Note: the PDK is modified. The flow below ran on IHP SG13G2 with a modified .lib file, in which the cells' delays, pin capacitances and power were randomly rescaled. The results are therefore not those of the original IHP SG13G2. The other PDK files (.lef, .gds, wire RC) are unchanged.

## src/rtl/tank_level_ctrl.sv

```systemverilog
// Pump controller for a tank with NSENS stacked level sensors: synchronise, debounce, count, run a Moore FSM.
// Optional fill-timeout protection is compiled in with `define TANK_LEVEL_CTRL_TIMEOUT_EN.
module tank_level_ctrl #(
  parameter int NSENS        = 4,
  parameter int DEBOUNCE     = 2000,
  parameter int FILL_TIMEOUT = 30000
) (
  input  logic                         clk,
  input  logic                         rstn,
  input  logic [NSENS-1:0]             lvl,
  input  logic                         clr,
  output logic                         motor,
  output logic                         s_empty,
  output logic                         s_full,
  output logic                         fault,
  output logic [$clog2(NSENS+1)-1:0]   level
);

  localparam int LW = $clog2(NSENS+1);
  localparam int CW = $clog2(DEBOUNCE+1);
  localparam int IW = $clog2(DEBOUNCE+4);

  typedef enum logic [1:0] {INIT, HOLD, FILL, FAULT} state_t;

  function automatic logic [LW-1:0] popcnt(input logic [NSENS-1:0] v);
    logic [LW-1:0] n;
    n = '0;
    for (int i = 0; i < NSENS; i++) n = n + LW'(v[i]);
    return n;
  endfunction

  function automatic logic is_thermo(input logic [NSENS-1:0] v);
    logic ok;
    ok = 1'b1;
    for (int k = 1; k < NSENS; k++)
      if (v[k] && !v[k-1]) ok = 1'b0;
    return ok;
  endfunction

  function automatic state_t decide(input logic cons, input logic [LW-1:0] l);
    if (!cons)         return FAULT;
    else if (l == '0)  return FILL;
    else               return HOLD;
  endfunction

  logic [NSENS-1:0] sync1_q, sync2_q;
  logic [NSENS-1:0] deb_q, deb_d;
  logic [CW-1:0]    cnt_q [NSENS];
  logic [CW-1:0]    cnt_d [NSENS];
  logic [LW-1:0]    level_q, level_d;
  logic             cons_q;
  logic [IW-1:0]    init_q, init_d;
  state_t           state_q, state_d;
  logic             tmo_exp;

  always_comb begin
    deb_d = deb_q;
    for (int i = 0; i < NSENS; i++) begin
      cnt_d[i] = '0;
      // The counter only runs while the synchronised input disagrees with the debounced bit.
      if (sync2_q[i] != deb_q[i]) begin
        if (cnt_q[i] == CW'(DEBOUNCE-1)) deb_d[i] = sync2_q[i];
        else                             cnt_d[i] = cnt_q[i] + 1'b1;
      end
    end
  end

  assign level_d = popcnt(deb_q);

  always_ff @(posedge clk) begin
    if (!rstn) begin
      sync1_q <= '0;
      sync2_q <= '0;
      deb_q   <= '0;
      for (int i = 0; i < NSENS; i++) cnt_q[i] <= '0;
      level_q <= '0;
      cons_q  <= 1'b1;
    end else begin
      sync1_q <= lvl;
      sync2_q <= sync1_q;
      deb_q   <= deb_d;
      for (int i = 0; i < NSENS; i++) cnt_q[i] <= cnt_d[i];
      level_q <= level_d;
      cons_q  <= is_thermo(deb_q);
    end
  end

`ifdef TANK_LEVEL_CTRL_TIMEOUT_EN
  localparam int TW = $clog2(FILL_TIMEOUT+1);
  logic [TW-1:0] tmo_q, tmo_d;
  logic          level_rise;

  // level_d is the popcount about to be registered, so a rise is seen the cycle it lands.
  assign level_rise = (level_d > level_q);
  assign tmo_exp    = (state_q == FILL) && !level_rise && (tmo_q == TW'(FILL_TIMEOUT-1));

  always_comb begin
    tmo_d = tmo_q;
    if (state_q != FILL || level_rise) tmo_d = '0;
    else                               tmo_d = tmo_q + 1'b1;
  end

  always_ff @(posedge clk) begin
    if (!rstn) tmo_q <= '0;
    else       tmo_q <= tmo_d;
  end
`else
  assign tmo_exp = 1'b0;
`endif

  always_comb begin
    state_d = state_q;
    init_d  = init_q;
    case (state_q)
      INIT: begin
        if (init_q == IW'(DEBOUNCE+2)) state_d = decide(cons_q, level_q);
        else                           init_d  = init_q + 1'b1;
      end
      HOLD: begin
        if (!cons_q)              state_d = FAULT;
        else if (level_q == '0)   state_d = FILL;
      end
      FILL: begin
        // Reaching the top wins over a simultaneous timeout expiry.
        if (!cons_q)                       state_d = FAULT;
        else if (level_q == LW'(NSENS))    state_d = HOLD;
        else if (tmo_exp)                  state_d = FAULT;
      end
      FAULT: begin
        if (clr && cons_q) state_d = decide(cons_q, level_q);
      end
      default: state_d = INIT;
    endcase
  end

  // Outputs decode the next state and level so they change on the same edge as the state register.
  always_ff @(posedge clk) begin
    if (!rstn) begin
      state_q <= INIT;
      init_q  <= '0;
      motor   <= 1'b0;
      fault   <= 1'b0;
      s_empty <= 1'b0;
      s_full  <= 1'b0;
    end else begin
      state_q <= state_d;
      init_q  <= init_d;
      motor   <= (state_d == FILL);
      fault   <= (state_d == FAULT);
      s_empty <= (state_d == HOLD || state_d == FILL) && (level_d == '0);
      s_full  <= (state_d == HOLD || state_d == FILL) && (level_d == LW'(NSENS));
    end
  end

  assign level = level_q;

endmodule
```

## config.mk

```make
export PLATFORM = ihp-sg13g2
export DESIGN_NAME = tank_level_ctrl
export DESIGN_NICKNAME = d
export VERILOG_FILES = /design/src/rtl/tank_level_ctrl.sv
export SDC_FILE = /design/constraint.sdc
export NUM_CORES = 1
export LEC_CHECK = 0
export BUFFER_PORTS_ARGS = -buffer_cell sg13g2_buf_2
export CORE_MARGIN = 25
export CORE_UTILIZATION = 40
export CTS_CLUSTER_DIAMETER = 200
export DETAILED_ROUTE_END_ITERATION = 8
export LIB_FILES = /design/modified/sg13g2_stdcell_typ_1p20V_25C.lib
export SYNTH_ARGS = -nofsm -noshare
export SYNTH_HDL_FRONTEND = slang
export SYNTH_SLANG_ARGS = --single-unit
```

## constraint.sdc

```tcl
create_clock -name clk -period 3.6 [get_ports clk]
set_clock_uncertainty 0.15 [all_clocks]
set_input_delay 0.36 -clock clk [delete_from_list [all_inputs] [get_ports clk]]
set_output_delay 0.36 -clock clk [all_outputs]
set_load 0.01 [all_outputs]
```

## ihp-sg13g2_excerpts/config.mk

```make
# Excerpt of ihp-sg13g2/config.mk
# A value set with ?= is a default, which the design's own settings replace.
export DONT_USE_CELLS += \
sg13g2_lgcp_1 \
sg13g2_sighold \
sg13g2_slgcp_1 \
sg13g2_dfrbp_2
export MIN_ROUTING_LAYER    ?= Metal2
export MAX_ROUTING_LAYER    ?= Metal5
```

## ihp-sg13g2_excerpts/tech.lef

```lef
# Excerpt of ihp-sg13g2/lef/sg13g2_tech.lef
LAYER Metal1
  TYPE ROUTING ;
  DIRECTION HORIZONTAL ;
  PITCH 0.42 ;
  WIDTH 0.16 ;
END Metal1
LAYER Metal2
  TYPE ROUTING ;
  DIRECTION VERTICAL ;
  PITCH 0.48 ;
  WIDTH 0.20 ;
END Metal2
LAYER Metal3
  TYPE ROUTING ;
  DIRECTION HORIZONTAL ;
  PITCH 0.42 ;
  WIDTH 0.20 ;
END Metal3
LAYER Metal4
  TYPE ROUTING ;
  DIRECTION VERTICAL ;
  PITCH 0.48 ;
  WIDTH 0.20 ;
END Metal4
LAYER Metal5
  TYPE ROUTING ;
  DIRECTION HORIZONTAL ;
  PITCH 0.42 ;
  WIDTH 0.20 ;
END Metal5
# Excerpt of ihp-sg13g2/lef/sg13g2_stdcell.lef
SITE CoreSite
  CLASS CORE ;
  SIZE 0.48 BY 3.78 ;
END CoreSite
```

## ihp-sg13g2_excerpts/setRC.tcl

```tcl
# Excerpt of ihp-sg13g2/setRC.tcl
# Resistance in kohm and capacitance in pF, per um of wire. Final timing uses extracted values instead.
set_layer_rc -layer Metal2 -resistance 2.53519E-03 -capacitance 1.69121E-04
set_layer_rc -layer Metal3 -resistance 1.54329E-03 -capacitance 1.82832E-04
set_layer_rc -layer Metal4 -resistance 6.31424E-04 -capacitance 1.66454E-04
set_layer_rc -layer Metal5 -resistance 6.84051E-04 -capacitance 8.57431E-05
set_wire_rc -signal -resistance 2.07259E-03 -capacitance 1.73072E-04
set_wire_rc -clock -resistance 2.48603E-03 -capacitance 1.44812E-04
```

## ihp-sg13g2_excerpts/modified/cells.lib

```liberty
/* modified .lib (not the original values) */
/* Excerpt of the modified library that the flow read. It holds, for a selection of cell families,
   the type with the most total area after synthesis of run 1. Some cells of the worst setup path
   after synthesis of run 1 are included. Delay tables are given for some arcs of that path, cut to
   the rows and columns near its slews and loads. Where several tables fit an arc's edges, the
   slowest sets its delay; tables that set no delay on this path are left out. Further tables are
   examples, with their first few index points only. Everything else is left out. */
/* /design/modified/sg13g2_stdcell_typ_1p20V_25C.lib (modified) */
library (sg13g2_stdcell_typ_1p20V_25C) {
  delay_model : table_lookup;
  capacitive_load_unit (1,pf);
  leakage_power_unit : "1pW";
  time_unit : "1ns";
  voltage_unit : "1V";
  input_threshold_pct_fall : 50;
  input_threshold_pct_rise : 50;
  nom_voltage : 1.2;
  output_threshold_pct_fall : 50;
  output_threshold_pct_rise : 50;
  slew_lower_threshold_pct_fall : 20;
  slew_lower_threshold_pct_rise : 20;
  slew_upper_threshold_pct_fall : 80;
  slew_upper_threshold_pct_rise : 80;
  power_lut_template (POWER_7x7ds1) {
    variable_1 : input_transition_time;
    variable_2 : total_output_net_capacitance;
  }
  lu_table_template (TIMING_DELAY_7x7ds1) {
    variable_1 : input_net_transition;
    variable_2 : total_output_net_capacitance;
  }
  power_lut_template (passive_POWER_7x1ds1) {
    variable_1 : input_transition_time;
  }
  cell (sg13g2_a21oi_1) {
    area : 9.072;
    cell_leakage_power : 73.2653;
    pin (Y) {
      direction : "output";
      function : "!((A1*A2)+B1)";
      timing () {
        related_pin : "A1";
        timing_sense : negative_unate;
        timing_type : combinational;
        cell_rise (TIMING_DELAY_7x7ds1) {
          index_1 ("0.0186, 0.0966, 0.174");
          index_2 ("0.001, 0.0234, 0.039");
          values ( \
            "0.0844384, 0.321665, 0.483725", \
            "0.130766, 0.380092, 0.542914", \
            "0.156126, 0.429214, 0.594108" \
          );
        }
      }
    }
    pin (A1) {
      direction : "input";
      capacitance : 0.00244128;
    }
    pin (A2) {
      direction : "input";
      capacitance : 0.00247009;
    }
    pin (B1) {
      direction : "input";
      capacitance : 0.00233141;
    }
  }
  cell (sg13g2_and4_1) {
    area : 14.5152;
    cell_leakage_power : 101.779;
    pin (X) {
      direction : "output";
      function : "(A*B*C*D)";
      timing () {
        related_pin : "D";
        timing_sense : positive_unate;
        timing_type : combinational;
        cell_rise (TIMING_DELAY_7x7ds1) {
          index_1 ("0.0186, 0.0966");
          index_2 ("0.001, 0.0234, 0.039");
          values ( \
            "0.277941, 0.442805, 0.533404", \
            "0.333562, 0.499188, 0.589534" \
          );
        }
      }
    }
    pin (A) {
      direction : "input";
      capacitance : 0.00191951;
    }
    pin (B) {
      direction : "input";
      capacitance : 0.00202159;
    }
    pin (C) {
      direction : "input";
      capacitance : 0.00201786;
    }
    pin (D) {
      direction : "input";
      capacitance : 0.00202431;
    }
  }
  cell (sg13g2_buf_1) {
    area : 7.2576;
    cell_leakage_power : 63.9839;
    pin (X) {
      direction : "output";
      function : "A";
    }
    pin (A) {
      direction : "input";
      capacitance : 0.002535;
    }
  }
  cell (sg13g2_buf_2) {
    area : 9.072;
    pin (X) {
      direction : "output";
      function : "A";
      timing () {
        related_pin : "A";
        timing_sense : positive_unate;
        timing_type : combinational;
        cell_rise (TIMING_DELAY_7x7ds1) {
          index_1 ("0.0186, 0.0966, 0.174");
          index_2 ("0.001, 0.0468, 0.078");
          values ( \
            "0.0969982, 0.218329, 0.294043", \
            "0.16177, 0.284971, 0.360601", \
            "0.203678, 0.329442, 0.405188" \
          );
        }
      }
    }
    pin (A) {
      direction : "input";
      capacitance : 0.00293357;
    }
  }
  cell (sg13g2_dfrbpq_1) {
    area : 48.9888;
    cell_leakage_power : 316.52;
    pin (Q) {
      direction : "output";
      function : "IQ";
      timing () {
        related_pin : "CLK";
        timing_sense : non_unate;
        timing_type : rising_edge;
        cell_rise (TIMING_DELAY_7x7ds1) {
          index_1 ("0.0186, 0.0966");
          index_2 ("0.001, 0.0234, 0.039");
          values ( \
            "0.181322, 0.257005, 0.307252", \
            "0.224904, 0.301254, 0.351635" \
          );
        }
      }
    }
    pin (CLK) {
      direction : "input";
      capacitance : 0.00282507;
      internal_power () {
        rise_power (passive_POWER_7x1ds1) {
          index_1 ("0.0186, 0.0966");
          values ( \
            "0.00983165, 0.00948784" \
          );
        }
      }
    }
    pin (D) {
      direction : "input";
      capacitance : 0.00144801;
    }
    pin (RESET_B) {
      direction : "input";
      capacitance : 0.00518839;
    }
    ff (IQ,IQN) {
      clear : "RESET_B'";
      clocked_on : "CLK";
      next_state : "D";
    }
  }
  cell (sg13g2_inv_1) {
    area : 5.4432;
    cell_leakage_power : 60.4831;
    pin (Y) {
      direction : "output";
      function : "!(A)";
      timing () {
        related_pin : "A";
        timing_sense : negative_unate;
        timing_type : combinational;
        cell_rise (TIMING_DELAY_7x7ds1) {
          index_1 ("0.0186, 0.0966");
          index_2 ("0.001, 0.0234");
          values ( \
            "0.0240607, 0.0993294", \
            "0.0466051, 0.149033" \
          );
        }
      }
    }
    pin (A) {
      direction : "input";
      capacitance : 0.00260938;
    }
  }
  cell (sg13g2_mux2_1) {
    area : 18.144;
    cell_leakage_power : 246.339;
    pin (X) {
      direction : "output";
      function : "(!S*A0)+(S*A1)";
      timing () {
        related_pin : "A0";
        timing_sense : positive_unate;
        timing_type : combinational;
        cell_rise (TIMING_DELAY_7x7ds1) {
          index_1 ("0.0186, 0.0966, 0.174");
          index_2 ("0.001, 0.0234, 0.039");
          values ( \
            "0.120532, 0.228273, 0.295996", \
            "0.174713, 0.282962, 0.350832", \
            "0.211583, 0.321194, 0.389282" \
          );
        }
      }
    }
    pin (A0) {
      direction : "input";
      capacitance : 0.00272494;
    }
    pin (A1) {
      direction : "input";
      capacitance : 0.00282692;
    }
    pin (S) {
      direction : "input";
      capacitance : 0.0049493;
    }
  }
  cell (sg13g2_nand2_1) {
    area : 7.2576;
    cell_leakage_power : 89.3702;
    pin (Y) {
      direction : "output";
      function : "!(A*B)";
    }
    pin (A) {
      direction : "input";
      capacitance : 0.00323224;
    }
    pin (B) {
      direction : "input";
      capacitance : 0.00333549;
    }
  }
  cell (sg13g2_nand4_1) {
    area : 10.8864;
    pin (Y) {
      direction : "output";
      function : "!(A*B*C*D)";
      timing () {
        related_pin : "D";
        timing_sense : negative_unate;
        timing_type : combinational;
        cell_fall (TIMING_DELAY_7x7ds1) {
          index_1 ("0.0186, 0.0966");
          index_2 ("0.001, 0.0234");
          values ( \
            "0.143514, 0.45134", \
            "0.188214, 0.501674" \
          );
        }
      }
    }
    pin (A) {
      direction : "input";
      capacitance : 0.00321555;
    }
    pin (B) {
      direction : "input";
      capacitance : 0.00337158;
    }
    pin (C) {
      direction : "input";
      capacitance : 0.00339256;
    }
    pin (D) {
      direction : "input";
      capacitance : 0.00335926;
    }
  }
  cell (sg13g2_nor2_1) {
    area : 7.2576;
    cell_leakage_power : 43.9495;
    pin (Y) {
      direction : "output";
      function : "!(A+B)";
      timing () {
        related_pin : "B";
        timing_sense : negative_unate;
        timing_type : combinational;
        cell_rise (TIMING_DELAY_7x7ds1) {
          index_1 ("0.0966, 0.174, 0.3294");
          index_2 ("0.001, 0.0234");
          values ( \
            "0.0728979, 0.253985", \
            "0.0883428, 0.295561", \
            "0.109421, 0.368583" \
          );
        }
      }
      internal_power () {
        related_pin : "B";
        rise_power (POWER_7x7ds1) {
          index_1 ("0.0186, 0.0966");
          index_2 ("0.001, 0.0234, 0.039");
          values ( \
            "0.00154586, 0.001835, 0.00183673", \
            "0.00148813, 0.00165971, 0.00168429" \
          );
        }
      }
    }
    pin (A) {
      direction : "input";
      capacitance : 0.00337515;
    }
    pin (B) {
      direction : "input";
      capacitance : 0.00324016;
    }
  }
  cell (sg13g2_o21ai_1) {
    area : 9.072;
    cell_leakage_power : 144.37;
    pin (Y) {
      direction : "output";
      function : "!((A1+A2)*B1)";
      timing () {
        related_pin : "A1";
        timing_sense : negative_unate;
        timing_type : combinational;
        cell_rise (TIMING_DELAY_7x7ds1) {
          index_1 ("0.0186, 0.0966, 0.174");
          index_2 ("0.001, 0.0234, 0.039");
          values ( \
            "0.112962, 0.37793, 0.559363", \
            "0.161139, 0.432694, 0.614606", \
            "0.192464, 0.479563, 0.66214" \
          );
        }
      }
    }
    pin (A1) {
      direction : "input";
      capacitance : 0.00320297;
    }
    pin (A2) {
      direction : "input";
      capacitance : 0.00317357;
    }
    pin (B1) {
      direction : "input";
      capacitance : 0.00304915;
    }
  }
  cell (sg13g2_or2_1) {
    area : 9.072;
    cell_leakage_power : 101.108;
    pin (X) {
      direction : "output";
      function : "(A+B)";
      timing () {
        related_pin : "A";
        timing_sense : positive_unate;
        timing_type : combinational;
        cell_rise (TIMING_DELAY_7x7ds1) {
          index_1 ("0.0186, 0.0966");
          index_2 ("0.001, 0.0234");
          values ( \
            "0.062567, 0.135799", \
            "0.103819, 0.177631" \
          );
        }
      }
    }
    pin (A) {
      direction : "input";
      capacitance : 0.00291312;
    }
    pin (B) {
      direction : "input";
      capacitance : 0.0027106;
    }
  }
  cell (sg13g2_tiehi) {
    area : 7.2576;
    cell_leakage_power : 45.8722;
    pin (L_HI) {
      direction : "output";
      function : "1";
    }
  }
  cell (sg13g2_xor2_1) {
    area : 14.5152;
    cell_leakage_power : 144.157;
    pin (X) {
      direction : "output";
      function : "(A^B)";
      timing () {
        related_pin : "B";
        timing_sense : positive_unate;
        timing_type : combinational;
        when : "!A";
        cell_fall (TIMING_DELAY_7x7ds1) {
          index_1 ("0.0966, 0.174, 0.3294");
          index_2 ("0.001, 0.0234");
          values ( \
            "0.167145, 0.260056", \
            "0.198815, 0.294063", \
            "0.243715, 0.343612" \
          );
        }
      }
      internal_power () {
        related_pin : "B";
        rise_power (POWER_7x7ds1) {
          index_1 ("0.0186, 0.0966, 0.174");
          index_2 ("0.001, 0.0234, 0.039");
          values ( \
            "0.00853478, 0.00803189, 0.0077719", \
            "0.00769779, 0.00763111, 0.00746313", \
            "0.00751085, 0.00753628, 0.007413" \
          );
        }
      }
    }
    pin (A) {
      direction : "input";
      capacitance : 0.00505584;
    }
    pin (B) {
      direction : "input";
      capacitance : 0.00451934;
    }
  }
}
```

(results with the modified .lib)
After elaboration in Yosys (flattened, before gate mapping). Memories as Yosys holds them, arrays and structs flattened. Cells that the tools add are included.

Flip-flop bits (word level): 33. Bits in writable memories: 44. Output and inout bits: 7. Memories: 1.

Add/sub/neg operators: 8. Equality and inequality tests: 17. Mux-type cells: 26. Bitwise logic cells: 5. Reductions and logical operators: 18.

Memories: cnt_q (depth 4, width 11, rd ports 4, clocked after memory_dff 0, write ports 4, line 48) `logic [CW-1:0] cnt_q [NSENS];`.

Operators by type and width (number): $mux 11 (12); $add 11x1->11 const B (5); $eq 11x11->1 const B (5); $mux 2 (8); $reduce_and 2->1 (5); $eq 2x2->1 const B (4); $pmux 2 s4 (1); $eq 3x3->1 const B (2); $logic_and 1x1->1 (6); $logic_not 3->1 (2); $mux 1 (5); $eq 2x1->1 const B (2); $ne 1x1->1 (4); $or 1x1->1 (4); $add 2x1->3 (1); $add 3x1->3 (1); $logic_not 1->1 (3); $add 1x1->2 (1); $logic_not 2->1 (1); $logic_or 1x1->1 (1); $not 1->1 (1).

Depth between registers and ports, before layout. Gate-level depths: netlist of run 1.

Depth in word-level cells: 8. Depth in mapped cells: 7. Depth with buffers taken out: 6.

Least setup slack after synthesis of run 1. OpenSTA, ideal clock, no wires.

Kind: register to register. From: memory cnt_q[3][1] in the netlist's numbering. To: memory cnt_q[3][10] in the netlist's numbering. Setup time: 0.149 ns. Arrival time: 1.743 ns. Path slack: 1.558 ns. Cell stages (with the launch flop): 8. Buffers on the path: 2. Path through: dfrbpq_1 -> and4_1 -> buf_2 -> and4_1 -> buf_2 -> nand4_1 -> xor2_1 -> nor2_1.

RTL lines (line): start, declared (48).

The excerpt's cells in the synthesized netlist of run 1.
Instances and area: dfrbpq_1 (number 77, area of all instances 3772.1 sq um); xor2_1 (number 37, area of all instances 537.1 sq um); nor2_1 (number 65, area of all instances 471.7 sq um); nand2_1 (number 27, area of all instances 196.0 sq um); and4_1 (number 10, area of all instances 145.2 sq um); nand4_1 (number 10, area of all instances 108.9 sq um); mux2_1 (number 4, area of all instances 72.6 sq um); a21oi_1 (number 6, area of all instances 54.4 sq um); buf_1 (number 7, area of all instances 50.8 sq um); inv_1 (number 7, area of all instances 38.1 sq um); or2_1 (number 4, area of all instances 36.3 sq um); buf_2 (number 3, area of all instances 27.2 sq um); o21ai_1 (number 1, area of all instances 9.1 sq um); tiehi (number 1, area of all instances 7.3 sq um); types not in the excerpt (13) (number 74, area of all instances 841.8 sq um); all cells (number 333, area of all instances 6368.5 sq um).

Slew, load and delay along the worst setup path after synthesis of run 1. OpenSTA, ideal clock, no wires.

Kind: register to register. Clock arrival at the launching flip-flop: 0.0000 ns.

Arcs: dfrbpq_1 (pins CLK to Q, transitions rise to rise, input transition 0.0000 ns, load 0.0135 pF, cell delay 0.2131 ns); and4_1 (pins B to X, transitions rise to rise, input transition 0.0756 ns, load 0.0030 pF, cell delay 0.3114 ns); buf_2 (pins A to X, transitions rise to rise, input transition 0.0785 ns, load 0.0170 pF, cell delay 0.1897 ns); and4_1 (pins D to X, transitions rise to rise, input transition 0.0831 ns, load 0.0030 pF, cell delay 0.3386 ns); buf_2 (pins A to X, transitions rise to rise, input transition 0.0785 ns, load 0.0149 pF, cell delay 0.1841 ns); nand4_1 (pins D to Y, transitions rise to fall, input transition 0.0763 ns, load 0.0044 pF, cell delay 0.2246 ns); xor2_1 (pins B to X, transitions fall to fall, input transition 0.1674 ns, load 0.0032 pF, cell delay 0.2053 ns); nor2_1 (pins B to Y, transitions fall to rise, input transition 0.0976 ns, load 0.0014 pF, cell delay 0.0766 ns).

Arrival time: 1.7434 ns. Required time: 3.3010 ns. Path slack: 1.5576 ns.

(results with the modified .lib)
==> flow_metrics.py, run 1 <==
metrics = {
    "clock_tree": {
        "clk_latency_ns": 0.66,
        "cts_buffers": 17,
        "clockRootBuffer": "buf_4",
        "cts_tree": "done",
        "ctsHtreeMaxLevel": 4,
        "clockBufferDepth": 2,
        "ctsResizeCount": 0,
        "clkTransAtPathRegs_ns": 0.07,
        "clock-sinks": 77,
    },
    "yosys": {
        "synth_ff_type": "dfrbpq_1",
        "synth-seq-cells": 77,
        "synth_warnings": 1,
        "netlist_top_cells_count": "dfrbpq_1, nor2_1, xor2_1",
        "yosysTopAreaCell": "dfrbpq_1",
        "netlist_top_cells_area": "dfrbpq_1, xor2_1, nor2_1",
        "yosysMostFrequentCell": "dfrbpq_1",
        "yosysUniqueCellTypes": 27,
        "synth_area_per_cell_sq_um": 19.1,
        "synth_cells": 333,
        "synthesis.area_sq_mm": 0.00637,
        "ys_seq_area_share_pct": 59.2,
        "synth_top_area_share_pct": 59.2,
    },
    "power_and_ir_drop": {
        "p_leak_uw": 0.392,
        "ir_drop_uv": 2230,
        "p_seq_share_pct": 62.2,
        "power_density_mw_per_mm2": 220,
        "switching_share_pct": 14.8,
        "intPower_uw": 1410,
        "power_switching_uw": 244,
        "clockPowerShare_pct": 36.1,
        "comb_power_share_pct": 1.7,
    },
    "sta": {
        "setup_tns_ns": 0,
        "final_max_slew_viol_count": 0,
        "timing.fmax_mhz": 443,
        "max_slew.worst_pin.slew_ns": 0.427,
        "layout_min_cycle_time_ns": 2.26,
        "slew_headroom_pct": 83.0,
        "hold_viol": 0,
        "fin_hold_ws_ns": 0.226,
        "post-route-period-util_pct": 62.8,
        "final-setup-viol-count": 0,
        "rsz0062_at_grt": "no",
        "setup_slack_ns": 1.34,
        "drv_fanout": 1,
    },
    "setup_path": {
        "end_kind": "flop",
        "critPathMaxStageDelay_ns": 0.45,
        "crit_type": "flop to flop",
        "start_kind": "flop",
        "reg2reg_to": "cnt_q[3][4]",
        "cp_cell_sequence": "and4_1 -> nand4_1 -> nor4_1 -> or2_1 -> buf_1 -> nor2_1",
        "cp_max_fo": 7,
        "rr_worst_depth": 6,
        "arrival_ns": 2.62,
        "regToRegStartpoint": "cnt_q[3][0]",
        "r2r_slack_ns": 1.34,
        "startpoint": "cnt_q[3][0]",
        "cpMaxStageDelayCell": "and4_1",
        "cp.required_ns": 3.96,
    },
    "placed_design": {
        "io_buffers": 13,
        "pre_cts_slack_ns": 1.31,
        "post-dp-hpwl_microns": 5770,
        "place_area_sq_mm": 0.00701,
        "gp_congestion": 0.487,
    },
    "route": {
        "wl_per_cell_microns": 17.5,
        "vias": 2240,
        "drt_wl_total_microns": 7770,
        "ant_nets": 0,
        "first_pass_iters": 4,
        "drt_iter0_markers": 79,
        "drc": 0,
        "vias_per_cell": 5.05,
    },
    "job": {
        "maxCapViolations": 0,
    },
    "layout": {
        "num-fill-cells": 867,
        "n_antenna_cell": 0,
        "final_core_util_pct": 49.6,
        "finish.instance_area_sq_mm": 0.00751,
        "syn2layout_area_growth_pct": 17.9,
        "drive_gt1_share_pct": 7.43,
        "nets": 450,
    },
    "grt": {
        "grt_pass1_vias": 2386,
        "antenna_found_initial": 0,
        "track_usage_pct": 3.71,
        "grt_max_degree": 17,
        "grt.overflow.total": 0,
        "grt_first_pass_wirelength_microns": 13400,
    },
    "die": {
        "die_width_microns": 176,
        "nWellTaps": 0,
        "start_util_pct": 42.0,
        "pin_count": 14,
        "core_area_sq_mm": 0.0152,
        "die-area_sq_mm": 0.0310,
        "rows": 32,
        "die_h_microns": 176,
    },
    "status": {
        "status": "finished with violations",
        "violations": "fanout limit",
    },
    "min_path": {
        "worstHoldStart": "sync1_q[1]",
        "hold_end": "sync2_q[1]",
        "worstHoldPathCells": 1,
        "hold_path_class": "flop to flop",
    },
}
-- registers in the layout (all words and copies together) (netlist names) --
name / cells
deb_q: 4
state_q: 2
s_empty: 1
motor: 1
init_q: 11
sync2_q: 4
fault: 1
s_full: 1
sync1_q: 4
level: 3
cnt_q: 44
cons_q: 1
-- metal layers --
| metal | GRT usage [%] | vias up | wire length (microns) |
|---|---|---|---|
| Metal1 | - | 1302 | - |
| Metal2 | 9.27 | 924 | 4360 |
| Metal3 | 5.95 | 14 | 3360 |
| Metal4 | 0 | 0 | 49 |
| Metal5 | 0 | - | 0 |
-- critical path, delay by kind of cell (launching register included) --
kind / cells / cell delay (ns)
and+or+nand+nor: 5 / 1.39
buffers and inverters: 1 / 0.31
DFF: 1 / 0.28
-- through the flow --
stage                     power, uW  cells
final                          1650    444
after global routing           1710    444
after CTS                      1670    444
after detailed placement       1080    419
after global placement         1070    419
after floorplan                1070    409
-- cells in the final DEF, fill, tap and decap left out, drive strengths merged, types with 12 or more instances in the layout --
master and n:
and2 12, buf 40, dfrbpq 77, nand2 27, nand3 13, nor2 65, tiehi 77, xnor2 21
xor2 37
-- how the worst max path moves through the flow --
stage	end	slack [ns]	depth (start not counted)
floorplan	cnt_q[3][10]	1.56	7
global placement	cnt_q[3][9]	1.29	6
detailed placement	cnt_q[3][8]	1.31	6
CTS	cnt_q[3][8]	1.28	6
global route	cnt_q[3][9]	1.08	6
finish	cnt_q[3][4]	1.34	6
-- final cells by class --
class / count / area (sq um) / share of cell area (%)
flip-flops and latches: 77 / 3770 / 50.2
clock buffers: 20 / 419 / 5.58
tie cells: 77 / 559 / 7.44
multi-input cells: 238 / 2470 / 32.9
repair buffers: 25 / 250 / 3.33
inverters: 7 / 38.1 / 0.507
-- timing repair --
action,CTS,global route
endpoints found under the hold margin,10,0
setup buffers,0,0
hold buffers,5,0
setup endpoints to repair,0,0
-- kinds of logic after synthesis --
family                    after synthesis  share of synthesized area [%]
and+or+nand+nor                       163                           22.3
AOI/OAI and AO/OA                      13                           2.16
other                                   1                          0.114
DFF                                    77                           59.2
xor gates and xnor gates               58                           13.2
buffers and inverters                  17                           1.82
muxes                                   4                           1.14
-- power by group through the flow --
stage	sequential, uW	combinational (uW)	clock, uW
detailed placement	1050	24.7	0
global route	1030	33.5	654
floorplan	1050	19.4	0
global placement	1050	24.1	0
CTS	1030	28.2	616
finish	1030	28.9	597
No activity file was read; power rests on OpenSTA's default activity.
==> run 2, diff against run 1 <==
==> constraint.sdc (replaced) <==
create_clock -name clk -period 2 [get_ports clk]
set_clock_uncertainty 0.15 [all_clocks]
set_input_delay 0.2 -clock clk [delete_from_list [all_inputs] [get_ports clk]]
set_output_delay 0.2 -clock clk [all_outputs]
set_load 0.01 [all_outputs]
(results with the modified .lib)
==> run 2 against run 1 <==
  * The flow still finishes with violations (fanout limit)
  * Sequential cell count stayed put
  * Wire length is 1.4% higher
  * Sequential power increased by 80%
  * Combinational power grew 100%
  * Total power rose by 80%
  * Utilization up 1.5 points
  * Clock-buffer cell count stayed put
  * Critical endpoint is now cnt_q[1][7]
==> flow_metrics.py, run 2 (synthesized netlist as in run 1, its figures left out) <==
metrics = {
    "status": {
        "status": "finished with violations",
        "violations": "fanout limit",
    },
    "route": {
        "vias_per_cell": 5.01,
        "drt_wl_total_microns": 7880,
        "drc": 0,
        "wl_per_cell_microns": 16.9,
        "ant_nets": 0,
        "drt_iter0_markers": 104,
        "vias": 2329,
        "first_pass_iters": 4,
    },
    "grt": {
        "grt_first_pass_wirelength_microns": 13200,
        "antenna_found_initial": 0,
        "grt.overflow.total": 0,
        "grt_max_degree": 17,
        "track_usage_pct": 3.64,
        "grt_pass1_vias": 2387,
    },
    "placed_design": {
        "post-dp-hpwl_microns": 5740,
        "io_buffers": 13,
        "dp_cells": 435,
        "gp_congestion": 0.490,
        "pre_cts_slack_ns": -0.0165,
        "place_area_sq_mm": 0.00717,
    },
    "die": {
        "die-area_sq_mm": 0.0310,
        "nWellTaps": 0,
        "pin_count": 14,
        "core_area_sq_mm": 0.0152,
        "start_util_pct": 42.0,
        "die_width_microns": 176,
        "rows": 32,
        "die_h_microns": 176,
    },
    "setup_path": {
        "end_kind": "flop",
        "crit_type": "flop to flop",
        "arrival_ns": 2.30,
        "cp_max_fo": 4,
        "cp.required_ns": 2.36,
        "start_kind": "flop",
    },
    "clock_tree": {
        "clkTransAtPathRegs_ns": 0.07,
        "cts_buffers": 17,
        "clockBufferDepth": 2,
        "cts_tree": "done",
        "clockRootBuffer": "buf_4",
        "clock-sinks": 77,
        "clk_latency_ns": 0.65,
        "ctsHtreeMaxLevel": 4,
    },
    "layout": {
        "seqCellArea_sq_mm": 0.00378,
        "finish.instance_area_sq_mm": 0.00774,
        "drive_gt1_share_pct": 9.89,
        "final_common_cell": "tiehi",
        "num-fill-cells": 852,
        "multi_input_area_sq_mm": 0.00250,
        "fin_cells": 465,
        "layout_common_cells": "tiehi, dfrbpq_1, nor2_1",
        "largest_reg_flops": 44,
        "n_antenna_cell": 0,
        "largestRegisters": "cnt_q x44, init_q x11",
        "largest-register": "cnt_q",
        "syn2layout_area_growth_pct": 21.5,
        "nets": 471,
    },
    "sta": {
        "timing.fmax_mhz": 515,
        "hold_viol": 0,
        "max_slew.worst_pin.slew_ns": 0.409,
        "layout_min_cycle_time_ns": 1.94,
        "slew_headroom_pct": 83.7,
        "final_max_slew_viol_count": 0,
        "drv_fanout": 1,
        "fin_hold_ws_ns": 0.222,
        "setup_slack_ns": 0.0564,
        "setup_tns_ns": 0,
        "final-setup-viol-count": 0,
        "post-route-period-util_pct": 97.2,
    },
    "power_and_ir_drop": {
        "p_leak_uw": 0.381,
        "power_density_mw_per_mm2": 384,
        "ir_drop_uv": 4290,
    },
    "job": {
        "maxCapViolations": 0,
    },
    "min_path": {
        "hold_path_class": "input pin to flop",
    },
}
==> run 2: cell count changes in the layout (fill, tap and decap cells not counted), sizes merged <==
cell / change
buf: +21
==> run 2: power by group <==
group          internal, uW  switching, uW  total (uW)
logic                  22.2           35.8        58.0
clock network           675            391        1070
registers              1840           6.45        1850
total                  2540            433        2970
==> run 2: path summary, 6_finish.rpt <==
kind | from | endpoint | slack, ns | cells after the start
hold / removal | clr | state_q[1] | 0.22 | 5
setup / recovery | cnt_q[1][1] | cnt_q[1][7] | 0.06 | 6
setup reg to reg | cnt_q[1][1] | cnt_q[1][7] | 0.06 | 6
hold reg to reg | sync1_q[1] | sync2_q[1] | 0.22 | 1
==> run 2: routing by layer <==
| layer | up-vias | routed length (microns) | global-route usage [%] |
|---|---|---|---|
| Metal5 | - | 26 | 0 |
| Metal4 | 2 | 116 | 0 |
| Metal3 | 26 | 3280 | 5.96 |
| Metal2 | 952 | 4460 | 8.92 |
| Metal1 | 1349 | - | - |
==> run 2: timing repair <==
action                     4_1_cts  5_1_grt
hold endpoints to repair        21        0
resized for setup                2        7
hold buffers                     5        0
cloned                           0        0
pin swaps                        0       16
setup endpoints to repair        8       31
setup buffers                    0        5
==> run 2: stage by stage <==
stage	power [uW]	utilization, %
finish	2970	51.1
global route	3090	51.1
CTS	3010	50.7
detailed placement	1940	47.3
global placement	1940	47.3
floorplan	1920	-
==> run 2: cell type report <==
type / count / share of cell area [%]
sequential: 77 / 48.8
multi-input combinational: 238 / 32.3
tie: 77 / 7.22
timing repair buffer: 46 / 5.74
clock buffer: 20 / 5.42
inverter: 7 / 0.492
==> run 2: critical path: stages (launching register included) <==
cell	delay, ns
dfrbpq_1	0.26
and4_1	0.37
and3_2	0.38
buf_1	0.20
nand2_1	0.16
xor2_1	0.19
nor2_1	0.08
==> run 3, diff against run 2 <==
--- a/config.mk
+++ b/config.mk
@@ -11,6 +11,7 @@
 export CTS_CLUSTER_DIAMETER = 200
 export DETAILED_ROUTE_END_ITERATION = 8
 export LIB_FILES = /design/modified/sg13g2_stdcell_typ_1p20V_25C.lib
+export RECOVER_POWER = 100
 export SYNTH_ARGS = -nofsm -noshare
 export SYNTH_HDL_FRONTEND = slang
 export SYNTH_SLANG_ARGS = --single-unit
(results with the modified .lib)
==> run 3 against run 2 <==
  * Combinational power barely moved
  * Via count did not move
  * Setup slack is the same
  * Register-to-register slack hardly changed
  * Sequential power is essentially flat
  * Critical endpoint unchanged
  * Highest routed layer unchanged
  * The flow still finishes with violations (fanout limit)
  * Cell area shrank 0.19%
  * Sequential share of layout area is 0.092 points higher
  * Hold slack about the same
  * Cell count is the same
==> flow_metrics.py, run 3 (synthesized netlist as in run 1, its figures left out) <==
metrics = {
    "status": {
        "status": "finished with violations",
        "violations": "fanout limit",
    },
    "setup_path": {
        "crit_type": "flop to flop",
        "rr_worst_depth": 6,
        "arrival_ns": 2.30,
        "path_delay_family": "simple AND/OR/NAND/NOR gates",
        "start_kind": "flop",
        "r2r_slack_ns": 0.06,
        "critPathMaxStageDelay_ns": 0.38,
        "cp.required_ns": 2.36,
        "regToRegStartpoint": "cnt_q[1][1]",
        "cp_max_fo": 4,
        "end_kind": "flop",
        "crit_buf_inv": 1,
        "reg2reg_to": "cnt_q[1][7]",
        "cp_cell_sequence": "and4_1 -> and3_2 -> buf_1 -> nand2_1 -> xor2_1 -> nor2_1",
        "cpMaxStageDelayCell": "and3_2",
        "startpoint": "cnt_q[1][1]",
    },
    "power_and_ir_drop": {
        "power_density_mw_per_mm2": 385,
        "p_seq_share_pct": 62.2,
        "comb_power_share_pct": 1.9,
        "intPower_uw": 2540,
        "ir_drop_uv": 4290,
        "p_leak_uw": 0.381,
        "switching_share_pct": 14.6,
        "power_switching_uw": 433,
        "clockPowerShare_pct": 35.8,
    },
    "layout": {
        "largestRegisters": "cnt_q x44, init_q x11",
        "nets": 471,
        "fin_cells": 465,
        "syn2layout_area_growth_pct": 21.3,
        "largest-register": "cnt_q",
        "num-fill-cells": 851,
        "final_common_cell": "tiehi",
        "largest_reg_flops": 44,
        "drive_gt1_share_pct": 8.17,
        "n_antenna_cell": 0,
        "layout_common_cells": "tiehi, dfrbpq_1, nor2_1",
    },
    "route": {
        "ant_nets": 0,
        "vias_per_cell": 5.01,
        "drc": 0,
        "wl_metal2_microns": 4450,
        "drt_wl_total_microns": 7860,
        "first_pass_iters": 4,
        "vias": 2329,
        "drt_iter0_markers": 102,
        "wl_metal4_microns": 116,
        "dr_wl_metal3_microns": 3270,
        "wl_per_cell_microns": 16.9,
    },
    "sta": {
        "max_slew.worst_pin.slew_ns": 0.409,
        "hold_viol": 0,
        "post-route-period-util_pct": 97.2,
        "fin_hold_ws_ns": 0.222,
        "slew_headroom_pct": 83.7,
        "final_max_slew_viol_count": 0,
        "timing.fmax_mhz": 515,
        "final-setup-viol-count": 0,
        "layout_min_cycle_time_ns": 1.94,
        "drv_fanout": 1,
    },
    "die": {
        "core_area_sq_mm": 0.0152,
        "die_h_microns": 176,
        "nWellTaps": 0,
        "die-area_sq_mm": 0.0310,
        "start_util_pct": 42.0,
        "pin_count": 14,
        "die_width_microns": 176,
        "rows": 32,
    },
    "placed_design": {
        "dp_cells": 435,
        "io_buffers": 13,
        "gp_congestion": 0.490,
        "post-dp-hpwl_microns": 5740,
    },
    "clock_tree": {
        "clock-sinks": 77,
        "clk_latency_ns": 0.65,
        "clockRootBuffer": "buf_4",
        "ctsHtreeMaxLevel": 4,
        "clockBufferDepth": 2,
        "cts_tree": "done",
        "clkTransAtPathRegs_ns": 0.07,
        "cts_buffers": 17,
    },
    "grt": {
        "grt_max_degree": 17,
        "track_usage_pct": 3.64,
        "grt_pass1_vias": 2387,
        "grt.overflow.total": 0,
        "grt_first_pass_wirelength_microns": 13200,
        "antenna_found_initial": 0,
    },
    "job": {
        "maxCapViolations": 0,
    },
    "min_path": {
        "hold_end": "state_q[1]",
        "worstHoldPathCells": 5,
        "worstHoldStart": "clr",
        "hold_path_class": "input pin to flop",
    },
}
## run 3: per-layer routing
layer / vias to the layer above / share of wire, % / track usage [%]
Metal5: - / 0.33 / 0
Metal4: 2 / 1.5 / 0
Metal3: 26 / 42 / 5.96
Metal2: 952 / 57 / 8.92
Metal1: 1349 / - / -
## run 3: area by class of cell
class | count | area, sq um | area share, %
flip-flops and latches | 77 | 3780 | 48.9
multi-input cells | 238 | 2500 | 32.4
inverters | 7 | 38.1 | 0.493
tie cells | 77 | 559 | 7.24
clock buffers | 20 | 419 | 5.43
repair buffers | 46 | 430 | 5.57
## run 3: through the flow
stage / setup TNS [ns] / power (uW) / setup WS (ns) / cell area [sq um] / util (%)
floorplan: 0 / 1920 / 0.00416 / 6920 / -
global placement: 0 / 1940 / 0.0469 / 7170 / 47.3
detailed placement: -0.0811 / 1940 / -0.0165 / 7170 / 47.3
CTS: 0 / 3010 / 0.00478 / 7680 / 50.7
global route: -0.0842 / 3090 / -0.0448 / 7720 / 51.0
finish: 0 / 2970 / 0.0564 / 7720 / 51.0
## run 3: worst max path at each step
stage,endpoint,slack (ns),depth (start not counted)
global route,cnt_q[1][7],-0.04,6
floorplan,cnt_q[3][10],0.004,7
finish,cnt_q[1][7],0.06,6
global placement,cnt_q[3][5],0.05,6
detailed placement,cnt_q[3][5],-0.02,6
CTS,cnt_q[3][10],0.005,5
## run 3: power groups by stage
stage | sequential (uW) | clock, uW | combinational (uW)
after floorplan | 1890 | 0 | 35.0
after global placement | 1890 | 0 | 48.9
after detailed placement | 1890 | 0 | 49.5
after CTS | 1850 | 1100 | 55.7
after global routing | 1850 | 1170 | 66.8
final | 1850 | 1070 | 57.8
## run 3: worst min-delay path, stage by stage
cell	delay, ns
buf_2	0.10
a21oi_1	0.13
a22oi_1	0.20
a21o_1	0.29
inv_1	0.05
## run 3: repair_timing
item                                   CTS  global route
pin swaps                                0            16
hold buffers                             5             0
gates resized for setup                  2             7
setup buffers                            0             5
setup endpoints to repair                8            31
endpoints found under the hold margin   21             0
